### src/rtl/phi_lo_phase_cal_ctrl_pkg.sv
// ============================================================================
// Module      : phi_lo_phase_cal_ctrl_pkg
// Description : Shared definitions for the LO phase calibration sequencer.
//               Holds the config-space address of the phi_lo shift register,
//               the default calibration parameters and the sequencer states.
// Revision    : 1.0 - initial release
// ============================================================================
`default_nettype none

package phi_lo_phase_cal_ctrl_pkg;

    // Config-space address of ising_config::phi_lo_shift_amt_reg
    localparam logic [15:0] c_phi_lo_shift_amt_reg = 16'h0027;

    // Calibration defaults shared with the config block
    localparam int c_phase_cal_avgs   = 1;
    localparam int c_phase_sweep_dist = 5;
    localparam int c_phase_sweep_step = 5;
    localparam int c_phase_cal_tol    = 10;

    typedef enum logic [2:0] {
        PC_IDLE   = 3'd0,
        PC_WRITE  = 3'd1,
        PC_SETTLE = 3'd2,
        PC_MEAS   = 3'd3,
        PC_EVAL   = 3'd4,
        PC_FAIL   = 3'd5,
        PC_DONE   = 3'd6
    } phase_cal_state_t;

endpackage

`default_nettype wire

### src/rtl/phi_lo_phase_cal_ctrl_accum.sv
// ============================================================================
// Module      : phase_cal_accum
// Description : Sample counter and signed accumulator for one calibration
//               candidate. Produces |mean| saturated to the largest positive
//               NUM_BITS value.
// Ports       : clk, rst     - clock, async active-high reset
//               clear        - zero counter and sum
//               en           - accept sample this cycle
//               sample       - signed ADC word
//               done         - this accepted sample is the CAL_AVGS-th
//               err          - |sum >>> log2(CAL_AVGS)|, saturated, unsigned
// Revision    : 1.0 - initial release
// ============================================================================
`default_nettype none

module phase_cal_accum #(
    parameter int NUM_BITS = 8,
    parameter int CAL_AVGS = 1
) (
    input  logic                clk,
    input  logic                rst,
    input  logic                clear,
    input  logic                en,
    input  logic [NUM_BITS-1:0] sample,
    output logic                done,
    output logic [NUM_BITS-1:0] err
);

    localparam int c_SUM_W = NUM_BITS + 4;
    localparam int c_SHIFT = $clog2(CAL_AVGS);
    localparam logic [c_SUM_W-1:0] c_ERR_MAX = c_SUM_W'((2 ** (NUM_BITS - 1)) - 1);

    logic signed [c_SUM_W-1:0] r_sum;
    logic        [4:0]         r_cnt;
    logic signed [c_SUM_W-1:0] w_sample_ext;
    logic signed [c_SUM_W-1:0] w_mean;
    logic        [c_SUM_W-1:0] w_abs;

    assign w_sample_ext = {{4{sample[NUM_BITS-1]}}, sample};

    always_ff @(posedge clk or posedge rst) begin
        if (rst) begin
            r_sum <= '0;
            r_cnt <= '0;
        end else if (clear) begin
            r_sum <= '0;
            r_cnt <= '0;
        end else if (en) begin
            r_sum <= r_sum + w_sample_ext;
            r_cnt <= r_cnt + 5'd1;
        end
    end

    assign done = en && (r_cnt == 5'(CAL_AVGS - 1));

    // The mean always fits NUM_BITS signed, so negation in the wide sum
    // cannot overflow; only -2**(NUM_BITS-1) needs clamping.
    assign w_mean = r_sum >>> c_SHIFT;
    assign w_abs  = w_mean[c_SUM_W-1] ? c_SUM_W'(-w_mean) : c_SUM_W'(w_mean);
    assign err    = (w_abs > c_ERR_MAX) ? c_ERR_MAX[NUM_BITS-1:0] : w_abs[NUM_BITS-1:0];

endmodule

`default_nettype wire

### src/rtl/phi_lo_phase_cal_ctrl.sv
// ============================================================================
// Module      : phi_lo_phase_cal_ctrl
// Description : LO phase calibration sequencer. Sweeps the phi_lo shift over
//               SWEEP_DIST candidates around a center, measures the mean ADC
//               word for each and stops once |mean| <= CAL_TOL. Each pass
//               re-centers on the best candidate and halves the step.
// Ports       : clk, rst                    - clock, async active-high reset
//               start, start_shift, abort   - control
//               cfg_wr_en/cfg_addr/cfg_data - shared config write port
//               meas_req/meas_valid/meas_data - ADC capture handshake
//               busy, done, cal_ok, cal_shift, best_err, pass_cnt - status
// Revision    : 1.0 - initial release
// ============================================================================
`default_nettype none

module phi_lo_phase_cal_ctrl
    import phi_lo_phase_cal_ctrl_pkg::*;
#(
    parameter int NUM_BITS   = 8,
    parameter int SHIFT_W    = 8,
    parameter int CAL_AVGS   = c_phase_cal_avgs,
    parameter int SWEEP_DIST = c_phase_sweep_dist,
    parameter int SWEEP_STEP = c_phase_sweep_step,
    parameter int CAL_TOL    = c_phase_cal_tol,
    parameter int MAX_PASSES = 8,
    parameter int SETTLE_CYC = 16
) (
    input  logic                clk,
    input  logic                rst,
    input  logic                start,
    input  logic [SHIFT_W-1:0]  start_shift,
    input  logic                abort,
    output logic                cfg_wr_en,
    output logic [15:0]         cfg_addr,
    output logic [SHIFT_W-1:0]  cfg_data,
    output logic                meas_req,
    input  logic                meas_valid,
    input  logic [NUM_BITS-1:0] meas_data,
    output logic                busy,
    output logic                done,
    output logic                cal_ok,
    output logic [SHIFT_W-1:0]  cal_shift,
    output logic [NUM_BITS-1:0] best_err,
    output logic [3:0]          pass_cnt
);

    localparam logic [NUM_BITS-1:0] c_ERR_MAX     = NUM_BITS'((2 ** (NUM_BITS - 1)) - 1);
    localparam int                  c_HALF        = SWEEP_DIST / 2;
    localparam bit                  c_SKIP_SETTLE = (SETTLE_CYC == 0);

    phase_cal_state_t r_state, w_next;

    logic [SHIFT_W-1:0]  r_center, r_step, r_best_shift, r_cal_shift;
    logic [NUM_BITS-1:0] r_best_err;
    logic [3:0]          r_k, r_pass_cnt;
    logic [7:0]          r_settle;
    logic                r_cal_ok, r_done;

    logic                w_busy, w_start_ok, w_abort_busy, w_acc_en, w_acc_done;
    logic                w_is_better, w_hit, w_last_cand, w_last_pass;
    logic [NUM_BITS-1:0] w_err;
    logic [SHIFT_W+3:0]  w_lo_off, w_k_off;
    logic [SHIFT_W-1:0]  w_shift, w_best_shift_nx, w_step_nx;

    // Candidate shift; wraps modulo 2**SHIFT_W through natural truncation
    assign w_lo_off = (SHIFT_W + 4)'(c_HALF) * {4'd0, r_step};
    assign w_k_off  = {{SHIFT_W{1'b0}}, r_k} * {4'd0, r_step};
    assign w_shift  = r_center - w_lo_off[SHIFT_W-1:0] + w_k_off[SHIFT_W-1:0];

    assign w_busy       = (r_state != PC_IDLE) && (r_state != PC_DONE);
    assign w_start_ok   = start && !abort && (r_state == PC_IDLE);
    assign w_abort_busy = abort && w_busy;
    // Samples count only while requesting; abort masks a coincident valid
    assign w_acc_en     = meas_valid && !abort && (r_state == PC_MEAS);

    phase_cal_accum #(
        .NUM_BITS (NUM_BITS),
        .CAL_AVGS (CAL_AVGS)
    ) u_accum (
        .clk    (clk),
        .rst    (rst),
        .clear  (r_state == PC_WRITE),
        .en     (w_acc_en),
        .sample (meas_data),
        .done   (w_acc_done),
        .err    (w_err)
    );

    assign w_is_better     = (w_err < r_best_err);
    assign w_hit           = (w_err <= NUM_BITS'(CAL_TOL));
    assign w_last_cand     = (r_k == 4'(SWEEP_DIST - 1));
    assign w_last_pass     = (r_pass_cnt == 4'(MAX_PASSES));
    // Next pass centers on the best including the candidate evaluated now
    assign w_best_shift_nx = w_is_better ? w_shift : r_best_shift;
    assign w_step_nx       = ((r_step >> 1) == '0) ? SHIFT_W'(1) : (r_step >> 1);

    always_ff @(posedge clk or posedge rst) begin
        if (rst) r_state <= PC_IDLE;
        else     r_state <= w_next;
    end

    always_comb begin
        w_next    = r_state;
        cfg_wr_en = 1'b0;
        cfg_addr  = '0;
        cfg_data  = '0;
        meas_req  = 1'b0;
        case (r_state)
            PC_IDLE:   if (start) w_next = PC_WRITE;
            PC_WRITE: begin
                cfg_wr_en = 1'b1;
                cfg_addr  = c_phi_lo_shift_amt_reg;
                cfg_data  = w_shift;
                w_next    = c_SKIP_SETTLE ? PC_MEAS : PC_SETTLE;
            end
            PC_SETTLE: if (r_settle == 8'd1) w_next = PC_MEAS;
            PC_MEAS: begin
                meas_req = 1'b1;
                if (w_acc_done) w_next = PC_EVAL;
            end
            PC_EVAL: begin
                if (w_hit)             w_next = PC_DONE;
                else if (!w_last_cand) w_next = PC_WRITE;
                else if (w_last_pass)  w_next = PC_FAIL;
                else                   w_next = PC_WRITE;
            end
            PC_FAIL: begin
                cfg_wr_en = 1'b1;
                cfg_addr  = c_phi_lo_shift_amt_reg;
                cfg_data  = r_best_shift;
                w_next    = PC_DONE;
            end
            PC_DONE:   w_next = PC_IDLE;
            default:   w_next = PC_IDLE;
        endcase
        if (abort) w_next = PC_IDLE;
    end

    always_ff @(posedge clk or posedge rst) begin
        if (rst) begin
            r_center     <= '0;
            r_step       <= SHIFT_W'(SWEEP_STEP);
            r_best_shift <= '0;
            r_cal_shift  <= '0;
            r_best_err   <= '0;
            r_k          <= '0;
            r_pass_cnt   <= '0;
            r_settle     <= '0;
            r_cal_ok     <= 1'b0;
            r_done       <= 1'b0;
        end else begin
            r_done <= w_abort_busy || (w_next == PC_DONE);
            if (w_start_ok) begin
                r_center     <= start_shift;
                r_step       <= SHIFT_W'(SWEEP_STEP);
                r_best_shift <= start_shift;
                r_best_err   <= c_ERR_MAX;
                r_pass_cnt   <= 4'd1;
                r_k          <= '0;
                r_cal_ok     <= 1'b0;
            end
            if (w_abort_busy) r_cal_ok <= 1'b0;
            if (r_state == PC_WRITE)       r_settle <= 8'(SETTLE_CYC);
            else if (r_state == PC_SETTLE) r_settle <= r_settle - 8'd1;
            if ((r_state == PC_EVAL) && !abort) begin
                if (w_is_better) begin
                    r_best_err   <= w_err;
                    r_best_shift <= w_shift;
                end
                if (w_hit) begin
                    r_cal_ok    <= 1'b1;
                    r_cal_shift <= w_shift;
                end else if (!w_last_cand) begin
                    r_k <= r_k + 4'd1;
                end else if (!w_last_pass) begin
                    r_center   <= w_best_shift_nx;
                    r_step     <= w_step_nx;
                    r_k        <= '0;
                    r_pass_cnt <= r_pass_cnt + 4'd1;
                end
            end
            if ((r_state == PC_FAIL) && !abort) begin
                r_cal_shift <= r_best_shift;
                r_cal_ok    <= 1'b0;
            end
        end
    end

    assign busy      = w_busy;
    assign done      = r_done;
    assign cal_ok    = r_cal_ok;
    assign cal_shift = r_cal_shift;
    assign best_err  = r_best_err;
    assign pass_cnt  = r_pass_cnt;

endmodule

`default_nettype wire
### config.mk
export PLATFORM = asap7
export DESIGN_NAME = phi_lo_phase_cal_ctrl
export DESIGN_NICKNAME = d
export VERILOG_FILES = /design/src/rtl/phi_lo_phase_cal_ctrl_pkg.sv /design/src/rtl/phi_lo_phase_cal_ctrl_accum.sv /design/src/rtl/phi_lo_phase_cal_ctrl.sv
export SDC_FILE = /design/constraint.sdc
export NUM_CORES = 1
export LEC_CHECK = 0
export BUFFER_PORTS_ARGS = -buffer_cell BUFx2_ASAP7_75t_R
export CAP_MARGIN = 20
export CORE_UTILIZATION = 60
export CORNER = BC
export CTS_BUF_LIST = BUFx8_ASAP7_75t_R BUFx16f_ASAP7_75t_R
export DETAILED_ROUTE_END_ITERATION = 6
export GPL_TIMING_DRIVEN = 0
export HOLD_SLACK_MARGIN = 12.0
export PLACE_DENSITY = 0.82
export SYNTH_ARGS = -nofsm -noshare
export SYNTH_HDL_FRONTEND = slang
export SYNTH_HIERARCHICAL = 1
export SYNTH_MINIMUM_KEEP_SIZE = 0
export SYNTH_SLANG_ARGS = --single-unit
### constraint.sdc
# times in ps, capacitances in fF
create_clock -name clk -period 1250 [get_ports clk]
set_input_delay 187.5 -clock clk [delete_from_list [all_inputs] [get_ports clk]]
set_output_delay 187.5 -clock clk [all_outputs]
set_load 1 [all_outputs]
---- Yosys cells after proc, flatten, opt, wreduce, memory -nomap -nowiden ----
Index checks and enable logic that the tools add are counted.
word-level totals
  bits in registers ....................... 78
  output and inout bits ................... 49
operators by class
  add/sub/neg operators ................... 8
  $mul .................................... 1
  order comparisons ....................... 3
  equality and inequality tests ........... 10
  mux-type cells .......................... 56
  reductions and logical operators ........ 21
operators by type and width
  kind                                                                               number
  8-bit 2-to-1 mux                                                                   23
  4-bit 2-to-1 mux                                                                   10
  12-bit 2-to-1 mux                                                                  3
  3-bit 2-to-1 mux                                                                   7
  3-bit case mux with 6 select lines                                                 1
  8-bit case mux with 2 select lines                                                 1
  12-bit by 8-bit adder with 12-bit output                                           1
  12-bit by 7-bit greater-than comparator with 1-bit output (second input constant)  1
  12-bit negation                                                                    1
  5-bit 2-to-1 mux                                                                   2
  3-bit == test (second input constant)                                              3
  1-bit logical AND                                                                  9
  4-bit by 1-bit adder with 4-bit output (second input constant)                     2
  8-bit adder                                                                        1
  8-bit by 1-bit == test with 1-bit output (second input constant)                   1
  8-bit by 4-bit less-or-equal comparator with 1-bit output (second input constant)  1
  8-bit zero test                                                                    1
  8-bit < comparator                                                                 1
  4-bit by 8-bit multiplier with 8-bit output                                        1
  2-bit nonzero test                                                                 4
  8-bit by 1-bit subtractor with 8-bit output (second input constant)                1
  8-bit subtractor                                                                   1
  1-bit 2-to-1 mux                                                                   7
  7-bit 2-to-1 mux                                                                   1
  other kinds (14)                                                                   15

---- Depth between registers and ports, before layout ----
Gate-level depths: netlist (run 1).
  depth after elaboration ................. 10
  gate-level depth with buffers ........... 16

---- Cells and area by module ----
Netlist (run 1), hierarchy kept.
modules (own cells, without submodules)
  module                 instances  cells each  area an instance (µm²)  sequential area each (µm²)
  phi_lo_phase_cal_ctrl  1          503         67.301                  23.124
  phase_cal_accum        1          209         25.719                  6.444

---- Least setup slack after synthesis (run 1) ----
No wires, ideal clock.
  path kind ............................... register -> output
  start ................................... reg r_k[0]
  end ..................................... out cfg_data[7]
  data arrival time ....................... 423.0 ps
  required time ........................... 1,062.5 ps
  setup slack ............................. 639.5 ps
  stages on the path, launching flop included .. 17
  path through ............................ DFFASRHQNx1 > BUFx2 > BUFx2 > OR2x2 > FAx1 > XOR2x2 > FAx1 > OR2x2 > INVx1 > FAx1 > INVx1 > FAx1 > MAJx2 > MAJx2 > XNOR2x2 > XNOR2x1 > AO21x1
on the way
  word-level cells in the longest chain between the ends .. 3
RTL lines
  what                                         line                          source
  start: declaration                           phi_lo_phase_cal_ctrl.sv:55   logic [3:0] r_k, r_pass_cnt;
  start signal: assignment                     phi_lo_phase_cal_ctrl.sv:174  r_k <= r_k + 4'd1;
  4-bit by 8-bit multiplier with 8-bit output  phi_lo_phase_cal_ctrl.sv:67   assign w_k_off = {{SHIFT_W{1'b0}}, r_k} * {4'd0, r_step};
  8-bit adder                                  phi_lo_phase_cal_ctrl.sv:68   assign w_shift = r_center - w_lo_off[SHIFT_W-1:0] + w_k_off[SHIFT_W-1:0];
  8-bit case mux with 2 select lines           phi_lo_phase_cal_ctrl.sv:108  case (r_state)
  end: declaration                             phi_lo_phase_cal_ctrl.sv:35   output logic [SHIFT_W-1:0] cfg_data,
No other way between the ends.

---- Final worst setup path (run 1) ----
  start ................................... reg r_step[2]
  end ..................................... out cfg_data[7]
on the way
  word-level cells in the longest chain between the ends .. 3
  elaborated cells between the ends (all ways) .. 4
  classes of those cells .................. 2 x add/sub; 1 x mul; 1 x mux
RTL lines
  what                                                                                    line                                                      source
  start: declaration                                                                      phi_lo_phase_cal_ctrl.sv:53                               logic [SHIFT_W-1:0] r_center, r_step, r_best_shift, r_cal_shift;
  start signal: assignment                                                                phi_lo_phase_cal_ctrl.sv:142                              r_step <= SHIFT_W'(SWEEP_STEP);
  start signal: assignment                                                                phi_lo_phase_cal_ctrl.sv:155                              r_step <= SHIFT_W'(SWEEP_STEP);
  start signal: assignment                                                                phi_lo_phase_cal_ctrl.sv:177                              r_step <= w_step_nx;
  4-bit by 8-bit multiplier with 8-bit output / 8-bit subtractor (equally long branches)  phi_lo_phase_cal_ctrl.sv:67, phi_lo_phase_cal_ctrl.sv:68
  8-bit adder (*)                                                                         phi_lo_phase_cal_ctrl.sv:68
  8-bit case mux with 2 select lines (*)                                                  phi_lo_phase_cal_ctrl.sv:108
Every way passes the cells marked *; elsewhere a longest branch is shown, timed or not.

==> results_dict.tcl, run 1 <==
set metrics [dict create \
    outcome "finished clean" \
    clockBufferDepth 2 \
    yosysTopAreaCell "DFFASRHQNx1" \
    viasPerCell 7.36 \
    slew_violations 0 \
    rsz0062_at_grt "false" \
    drc_errors 0 \
    die_area_um2 209 \
    vdd_drop_max_mv 1.20 \
    synth_cell_types 52 \
    synth_area_um2 93.0 \
    synth_seq_cells 78 \
    synth_cells 712 \
    syn_to_final_growth_pct 14.8 \
    placement.io_buffers 56 \
    grt_pass1_wl_um 3140 \
    relSlewSlack_pct 64.5 \
    synthFlopType "DFFASRHQNx1" \
    timing.rr.end "r_center[4]" \
    clkTransAtPathRegs_ps 16 \
    clk_latency_ps 43 \
    grt-ovfl-total 0 \
    tightest_slew_ps 114 \
    min_from "cal_shift[3]" \
    drv_cap 0 \
    synth_common_cells "89 x INVx1, 78 x DFFASRHQNx1, 54 x AO21x1" \
    powerDensity_nw_per_um2 3040 \
    min_path_cells 1 \
    r2r_cells 13 \
    yosysWarnings 33 \
    setup_violations 0 \
    synth_area_leaders "DFFASRHQNx1 32%, AO21x1 5.1%, XNOR2x2 5.0%" \
    core_area_um2 151 \
    synth_most_common_cell "INVx1" \
    synth_top_area_share_pct 31.8 \
    clock-sinks 78 \
    cts_buffers 9 \
    cts_tree "built" \
    min_path_type "flip-flop to flip-flop" \
    r2r_slack_ps 766 \
    ctsHtreeMaxLevel 3 \
    die_w_um 14.5 \
    cp.required_ps 1063 \
    track_usage_pct 11.5 \
    rr_startpoint "r_step[2]" \
    finClkSkew_ps 3.68 \
    root_buffer "BUFx8" \
    floorplan.initialDensity_pct 61.6 \
    cp.arrival_ps 520 \
    cp_max_fo 10 \
    place_congestion 0.609 \
    drive_gt1_share_pct 36.8 \
    num_vias 7085 \
    nFillCells 788 \
    n_antenna_cell 0 \
    nNetsFinal 906 \
    hold_buffers 0 \
    io_pins 70 \
    worstSetupPathType "flip-flop to output pin" \
    drt_first_iter_violations 248 \
    rows 45 \
    async_flop_share_pct 100 \
    timing.fmax_mhz 1410 \
    grt_pass1_vias 6561 \
    hold_viol 0 \
    fin_crit_sh_pct 56.6 \
    end_kind "output pin" \
    wl_um 1940 \
    yosysSeqAreaShare_pct 31.8 \
    power_leakage_nw 64.9 \
    start_kind "flip-flop" \
    cts-resized-gates 0 \
    grt_start_max_net_pins 38 \
    fp.dieH_um 14.5 \
    cts_setup_buffers 0 \
    first_pass_iters 4 \
    hold_end "cal_shift[3]" \
    fin_setup_tns_ps 0 \
    min_period_ps 708 \
    avgRoutedWirePerCell_um 2.01 \
    syn_avg_cell_area_um2 0.131 \
    hpwl_um 1520 \
    finish.utilization_pct 70.8 \
    antenna_left 0 \
]
per-layer routing:
metal / track usage [%] / routed length, µm / up-vias
M5: 2.73 / 47 / 0
M6: 0 / 0 / 0
M7: 0 / 0 / -
M4: 2.47 / 193 / 55
M2: 24.5 / 631 / 3947
M3: 25.8 / 1070 / 494
M1: - / - / 2589
placed cells by master (no fill, tap or decap), types with 7 or more instances in the layout:
master	synthesis	final
AND2x2	30	30
AND3x1	21	21
AND4x1	12	12
AO21x1	54	54
AO221x1	7	7
AO22x1	10	10
AOI21x1	11	11
BUFx2	38	94
BUFx3	8	8
BUFx6f	7	7
BUFx8	0	9
DFFASRHQNx1	78	78
FAx1	18	18
INVx1	89	88
MAJx2	10	10
NAND2x1	37	37
NOR2x1	25	25
OA211x2	27	27
OA21x2	21	21
OAI21x1	20	20
OAI22x1	11	11
OR2x2	27	27
OR3x1	45	45
TIEHIx1	2	78
TIELOx1	2	13
XNOR2x2	29	29
XOR2x2	12	12
power by group:
part           switching [W]  leakage (nW)  internal [W]  total (W)
registers          0.0000125          8.62     0.0000813  0.0000938
logic              0.0000785          54.3     0.0000726   0.000151
clock network      0.0000424          1.96     0.0000373  0.0000796
cell families (layout without fill, tap and decap cells):
group                    after synthesis  after routing  share of synthesized area (%)
AO/OA/AOI/OAI                        186            186                           23.0
AND/OR/NAND/NOR                      221            221                           22.1
flip-flops                            78             78                           31.8
XOR/XNOR                              44             44                           7.63
other                                  4             91                          0.188
adder cells (fa/ha/maj)               28             28                           5.36
buffers and inverters                151            224                           9.87
worst max-delay path by stage:
stage / start / depth (start not counted) / slack (ps) / end
after global placement: r_k[1] / 15 / 601 / cfg_data[7]
after detailed placement: r_k[1] / 16 / 594 / cfg_data[7]
after floorplan: r_k[0] / 16 / 639 / cfg_data[7]
after global routing: r_step[2] / 16 / 529 / cfg_data[7]
final: r_step[2] / 16 / 542 / cfg_data[7]
after CTS: r_k[1] / 16 / 545 / cfg_data[7]
final cells by class:
class	count	area [µm²]	share of cell area, %
Multi-Input combinational cell	479	54.1	50.6
Sequential cell	78	29.6	27.7
Buffer	57	4.96	4.64
Timing Repair Buffer	57	4.40	4.12
Inverter	94	4.24	3.97
Tie cell	91	3.98	3.73
Tap cell	90	2.62	2.46
Clock buffer	9	1.57	1.47
Clock inverter	7	1.36	1.27
through the flow:
| stage | hold WS (ps) | total power (W) | instances | cell area [µm²] | setup WS [ps] |
|---|---|---|---|---|---|
| 5_1_grt | 39.1 | 0.000334 | 962 | 107 | 529 |
| 4_1_cts | 38.5 | 0.000324 | 962 | 107 | 545 |
| 3_5_place_dp | 38.3 | 0.000245 | 946 | 104 | 594 |
| 6_report | 38.1 | 0.000325 | 962 | 107 | 542 |
| 2_1_floorplan | 36.8 | 0.000224 | 799 | 96.8 | 639 |
| 3_3_place_gp | 38.0 | 0.000243 | 945 | 104 | 601 |
state kept, by name (all words and copies together) (netlist names), 5 cells and up:
| register | count |
|---|---|
| best_err | 8 |
| cal_shift | 8 |
| r_best_shift | 8 |
| r_center | 8 |
| r_settle | 8 |
| r_step | 8 |
| u_accum/r_cnt | 5 |
| u_accum/r_sum | 12 |
worst max-delay path, cell delays in order, from the launching register on:
cell,delay (ps)
DFFASRHQNx1,55
BUFx2,32
OR2x2,24
FAx1,47
XOR2x2,34
FAx1,54
OR2x2,25
INVx1,8
FAx1,21
INVx1,16
FAx1,29
MAJx2,28
MAJx2,18
XNOR2x2,26
XNOR2x1,21
AO21x1,20
BUFx2,15
No activity file was read; power rests on OpenSTA's default activity.
==> inputs of run 2 (changes only) <==
--- a/config.mk
+++ b/config.mk
@@ -5,6 +5,7 @@
 export SDC_FILE = /design/constraint.sdc
 export NUM_CORES = 1
 export LEC_CHECK = 0
+export ABC_AREA = 1
 export BUFFER_PORTS_ARGS = -buffer_cell BUFx2_ASAP7_75t_R
 export CAP_MARGIN = 20
 export CORE_UTILIZATION = 60
==> constraint.sdc (replaced) <==
# times in ps, capacitances in fF
create_clock -name clk -period 700 [get_ports clk]
set_input_delay 105 -clock clk [delete_from_list [all_inputs] [get_ports clk]]
set_output_delay 105 -clock clk [all_outputs]
set_load 1 [all_outputs]
==> results_dict.tcl, run 2 <==
set metrics [dict create \
    outcome "finished clean" \
    end_kind "output pin" \
    crit_chain "BUFx2, INVx1, NAND2x1, FAx1, XOR2x2, FAx1, NOR2x1, FAx1, INVx1, FAx1, INVx1, NAND2x1, OAI21x1, XOR2x2, NOR2x1, NOR2x1, OAI22x1, BUFx2" \
    cp.arrival_ps 486 \
    synth-simple-area-share_pct 25.7 \
    synth_top_area_share_pct 31.2 \
    io_pins 70 \
    cp_slowest_cell "FAx1" \
    place_congestion 0.571 \
    r2r_cells 17 \
    synth_comb_area_leader "simple AND/OR/NAND/NOR gates" \
    synth_area_leaders "DFFASRHQNx1 31%, NOR2x1 7.7%, NAND2x1 7.1%" \
    synth_cells 746 \
    vdd_drop_max_mv 1.55 \
    syn_to_final_growth_pct 13.8 \
    cts_tree "built" \
    tightest_slew_ps 117 \
    synth-compound-area-share_pct 19.5 \
    worstSetupPathType "flip-flop to output pin" \
    viasPerCell 6.67 \
    slew_violations 0 \
    most-common-layout-cells "134 x INVx1, 83 x NOR2x1, 80 x BUFx2, 78 x DFFASRHQNx1, 78 x TIEHIx1" \
    hpwl_um 1490 \
    worst_path_largest_cell_delay_ps 51 \
    floorplan.initialDensity_pct 60.9 \
    min_path_cells 1 \
    cts_buffers 9 \
    synth_most_common_cell "INVx1" \
    clk_latency_ps 42 \
    yosysWarnings 33 \
    r2r_slack_ps 263 \
    finClkSkew_ps 3.24 \
    min_from "r_best_shift[0]" \
    clockBufferDepth 2 \
    first_pass_iters 4 \
    finish.utilization_pct 69.3 \
    nNetsFinal 940 \
    synthAdderAreaFrac_pct 4.29 \
    grt_start_max_net_pins 32 \
    synth_cell_types 47 \
    timing.rr.end "cal_shift[7]" \
    n_antenna_cell 0 \
    placement.io_buffers 56 \
    core_area_um2 156 \
    min_path_type "flip-flop to flip-flop" \
    grt-ovfl-total 0 \
    rows 46 \
    synth_xor_area_share_pct 8.80 \
    timing.fmax_mhz 1690 \
    hold_end "r_best_shift[0]" \
    hold_viol 0 \
    synthFlopType "DFFASRHQNx1" \
    rr_startpoint "r_step[2]" \
    clkTransAtPathRegs_ps 14 \
    syn_avg_cell_area_um2 0.127 \
    cts_setup_buffers 0 \
    root_buffer "BUFx8" \
    wl_um 1820 \
    yosysTopAreaCell "DFFASRHQNx1" \
    hold_buffers 0 \
    drv_cap 0 \
    fp.dieH_um 14.6 \
    synth_area_um2 94.8 \
    drt_first_iter_violations 152 \
    synth_seq_cells 78 \
    avgRoutedWirePerCell_um 1.83 \
    synth_common_cells "135 x INVx1, 83 x NOR2x1, 78 x DFFASRHQNx1" \
    fin_setup_tns_ps 0 \
    antenna_left 0 \
    clock-sinks 78 \
    fin_crit_sh_pct 84.4 \
    largest_reg_flops 12 \
    num_vias 6654 \
    relSlewSlack_pct 63.5 \
    async_flop_share_pct 100 \
    grt_pass1_wl_um 3020 \
    track_usage_pct 11.0 \
    cp.required_ps 595 \
    drc_errors 0 \
    drive_gt1_share_pct 25.7 \
    largest_register "u_accum/r_sum" \
    rsz0062_at_grt "false" \
    powerDensity_nw_per_um2 5110 \
    final_common_cell "INVx1" \
    grt_pass1_vias 6437 \
    yosysSeqAreaShare_pct 31.2 \
    setup_violations 0 \
    cts-resized-gates 0 \
    ctsHtreeMaxLevel 3 \
    start_kind "flip-flop" \
    min_period_ps 591 \
    die_w_um 14.6 \
    power_leakage_nw 63.7 \
    cp_max_fo 6 \
    nFillCells 808 \
    cp_common_cell "FAx1" \
    die_area_um2 212 \
]
[run 2: final cells by class]
type	instances	area, µm²	area share (%)
multi-input combinational	484	55.3	51.3
tie	91	3.98	3.69
inverter	144	6.53	6.05
sequential	78	29.6	27.4
clock buffer	10	1.75	1.62
timing repair buffer	57	4.40	4.08
tap	92	2.68	2.49
clock inverter	5	0.423	0.392
buffer	36	3.25	3.01
[run 2: power by group]
| group | internal (W) | switching, W |
|---|---|---|
| logic | 0.000108 | 0.000147 |
| clock network | 0.0000687 | 0.0000657 |
| registers | 0.000143 | 0.0000188 |
| total | 0.000320 | 0.000231 |
[run 2: stage by stage]
stage,total power [W],hold slack [ps],setup slack (ps),instance area [µm²],cells
global placement,0.000413,37.8,165,105,981
CTS,0.000552,38.3,108,108,997
floorplan,0.000385,36.9,201,98.6,833
finish,0.000551,38.3,109,108,997
global route,0.000570,39.7,90.1,108,997
detailed placement,0.000419,38.1,155,106,982
[run 2: cells by family after synthesis]
family | after synthesis
buffers and inverters | 180
XOR/XNOR | 52
AND/OR/NAND/NOR | 255
adder cells (fa/ha/maj) | 21
other | 4
AO/OA/AOI/OAI | 156
flip-flops | 78
[run 2: critical path, delay by kind of cell (launching register included)]
kind	cells	cell delay, ps
adder cells (fa/ha/maj)	4	142
buffers and inverters	5	89
AND/OR/NAND/NOR	5	85
XOR/XNOR	2	63
flip-flops	1	39
AO/OA/AOI/OAI	2	23
[run 2: how the worst max path moves through the flow]
stage,startpoint,endpoint,slack [ps],cells past startpoint
after floorplan,r_step[2],cfg_data[7],201,17
after global placement,r_step[2],cfg_data[7],165,18
after detailed placement,r_step[2],cfg_data[7],155,18
after CTS,r_step[2],cfg_data[7],108,18
after global routing,r_step[2],cfg_data[7],90,18
final,r_step[2],cfg_data[7],109,18
[run 2: routing by layer]
layer	GRT usage [%]	wire, µm	up-vias
M7	0	0	-
M6	0	0	0
M5	3.23	59	0
M4	1.70	142	63
M3	25.7	1050	379
M2	22.3	570	3676
M1	-	-	2536
==> inputs of run 3 (changes only) <==
==> constraint.sdc (replaced) <==
# times in ps, capacitances in fF
create_clock -name clk -period 550 [get_ports clk]
set_input_delay 82.5 -clock clk [delete_from_list [all_inputs] [get_ports clk]]
set_output_delay 82.5 -clock clk [all_outputs]
set_load 1 [all_outputs]
==> results_dict.tcl, run 3 (same netlist as run 2, synthesis figures left out) <==
set metrics [dict create \
    fin_crit_sh_pct 98.5 \
    final_common_cell "INVx1" \
    grt-ovfl-total 0 \
    ff_latch_area_um2 29.6 \
    fp.dieH_um 14.6 \
    nNetsFinal 952 \
    min_path_type "flip-flop to flip-flop" \
    vdd_drop_max_mv 1.97 \
    most-common-layout-cells "130 x INVx1, 83 x NOR2x1, 80 x BUFx2, 78 x DFFASRHQNx1, 78 x TIEHIx1" \
    drc_errors 0 \
    hold_viol 0 \
    first_pass_iters 4 \
    worstSetupPathType "flip-flop to output pin" \
    path_buf_inv 6 \
    clock-sinks 78 \
    outcome "finished clean" \
    num_vias 6690 \
    drt_first_iter_violations 151 \
    path_delay_family "adder cells" \
    antenna_left 0 \
    finish.utilization_pct 70.1 \
    viasPerCell 6.63 \
    timing.fmax_mhz 1850 \
    cts_buffers 9 \
    root_buffer "BUFx8" \
    relSlewSlack_pct 61.7 \
    crit_chain "BUFx3, INVx2, NAND2x1, FAx1, BUFx3, XOR2x2, FAx1, NOR2x1, FAx1, INVx1, FAx1, INVx1, NAND2x1, OAI21x1, XOR2x2, NOR2x1, NOR2x1, OAI22x1, BUFx2" \
    largest_register "u_accum/r_sum" \
    worst_path_largest_cell_delay_ps 45 \
    min_period_ps 541 \
    cp.required_ps 468 \
    avgRoutedWirePerCell_um 1.83 \
    die_w_um 14.6 \
    layout_setup_ws_ps 8.52 \
    ctsHtreeMaxLevel 3 \
    tightest_slew_ps 123 \
    placement.io_buffers 56 \
    clockBufferDepth 2 \
    cp_common_cell "FAx1" \
    io_pins 70 \
    clk_latency_ps 42 \
    grt_pass1_vias 6458 \
    n_antenna_cell 0 \
    hpwl_um 1490 \
    core_area_um2 156 \
    floorplan.initialDensity_pct 60.9 \
    multiInputGateArea_um2 55.3 \
    die_area_um2 212 \
    end_kind "output pin" \
    power_leakage_nw 64.9 \
    setup_violations 0 \
    syn_to_final_growth_pct 15.0 \
    slew_violations 0 \
    dp_slack_ps 27.7 \
    nFillCells 799 \
    track_usage_pct 11.0 \
    cts_tree "built" \
    drive_gt1_share_pct 27.2 \
    place_congestion 0.571 \
    wl_um 1850 \
    largest_reg_flops 12 \
    powerDensity_nw_per_um2 6590 \
    cp_max_fo 8 \
    start_kind "flip-flop" \
    cp.arrival_ps 459 \
    finClkSkew_ps 2.93 \
    rows 46 \
    grt_pass1_wl_um 3030 \
    clkTransAtPathRegs_ps 13 \
    cp_slowest_cell "FAx1" \
    drv_cap 0 \
    grt_start_max_net_pins 32 \
]
-- run 3: changes by cell type in the layout (fill, tap and decap cells not counted) --
cell	before	now
INVx3	2	3
BUFx3	4	16
INVx1	134	130
INVx2	8	11
-- run 3: report_power, final --
| part | leakage [nW] | total, W | switching [W] | internal (W) |
|---|---|---|---|---|
| Combinational | 54.7 | 0.000341 | 0.000190 | 0.000150 |
| Sequential | 8.41 | 0.000207 | 0.0000240 | 0.000182 |
| Clock | 1.83 | 0.000170 | 0.0000830 | 0.0000875 |
-- run 3: layout make-up --
type	count	share of cell area, %
tie	91	3.65
inverter	144	6.06
clock buffer	10	1.61
multi-input combinational	484	50.7
sequential	78	27.1
timing repair buffer	69	5.00
clock inverter	5	0.388
buffer	36	2.98
tap	92	2.46
-- run 3: path summary, 6_finish.rpt --
check                                 from               to  slack [ps]  cells past startpoint
min in group asynchronous              rst      r_settle[5]          59                      2
setup reg to reg                    r_k[0]     cal_shift[7]         124                     19
max in group asynchronous              rst        r_step[2]         413                      3
hold / removal             r_best_shift[2]  r_best_shift[2]          38                      1
setup / recovery                    r_k[0]      cfg_data[7]           9                     19
hold reg to reg            r_best_shift[2]  r_best_shift[2]          38                      1
-- run 3: what timing repair did --
item | in CTS | in global routing
endpoints found under the hold margin | 0 | 0
hold buffers | 0 | 0
endpoints found under the setup margin | 1 | 1
gates resized for setup | 2 | 3
setup buffers | 4 | 8
pin swaps | 5 | 7
-- run 3: worst register-to-register path: stages, from the launching register on --
cell and delay [ps]:
DFFASRHQNx1 39, BUFx3 22, INVx2 16, NAND2x1 17, FAx1 32, BUFx3 18, XOR2x2 25, FAx1 45
NOR2x1 20, FAx1 23, INVx1 15, FAx1 20, INVx1 14, NAND2x1 14, OAI21x1 11, XNOR2x2 22
NOR2x1 16, NOR2x1 17, BUFx3 17, OAI21x1 8
-- run 3: layer usage --
layer  vias up  global-route usage [%]  routed length [µm]
M2        3667                    22.3                 569
M1        2561                       -                   -
M6           0                       0                   0
M5           0                    3.23                  63
M3         391                    25.8                1060
M4          71                    1.70                 149
M7           -                       0                   0
-- run 3: through the flow --
| step | hold slack, ps | power [W] | setup TNS [ps] | cells | area, µm² |
|---|---|---|---|---|---|
| finish | 38.3 | 0.000718 | 0 | 1009 | 109 |
| global route | 39.7 | 0.000742 | -7.08 | 1009 | 109 |
| CTS | 38.3 | 0.000709 | 0 | 1001 | 108 |
| detailed placement | 38.1 | 0.000533 | 0 | 982 | 106 |
| global placement | 37.8 | 0.000525 | 0 | 981 | 105 |
| floorplan | 36.9 | 0.000490 | 0 | 833 | 98.6 |
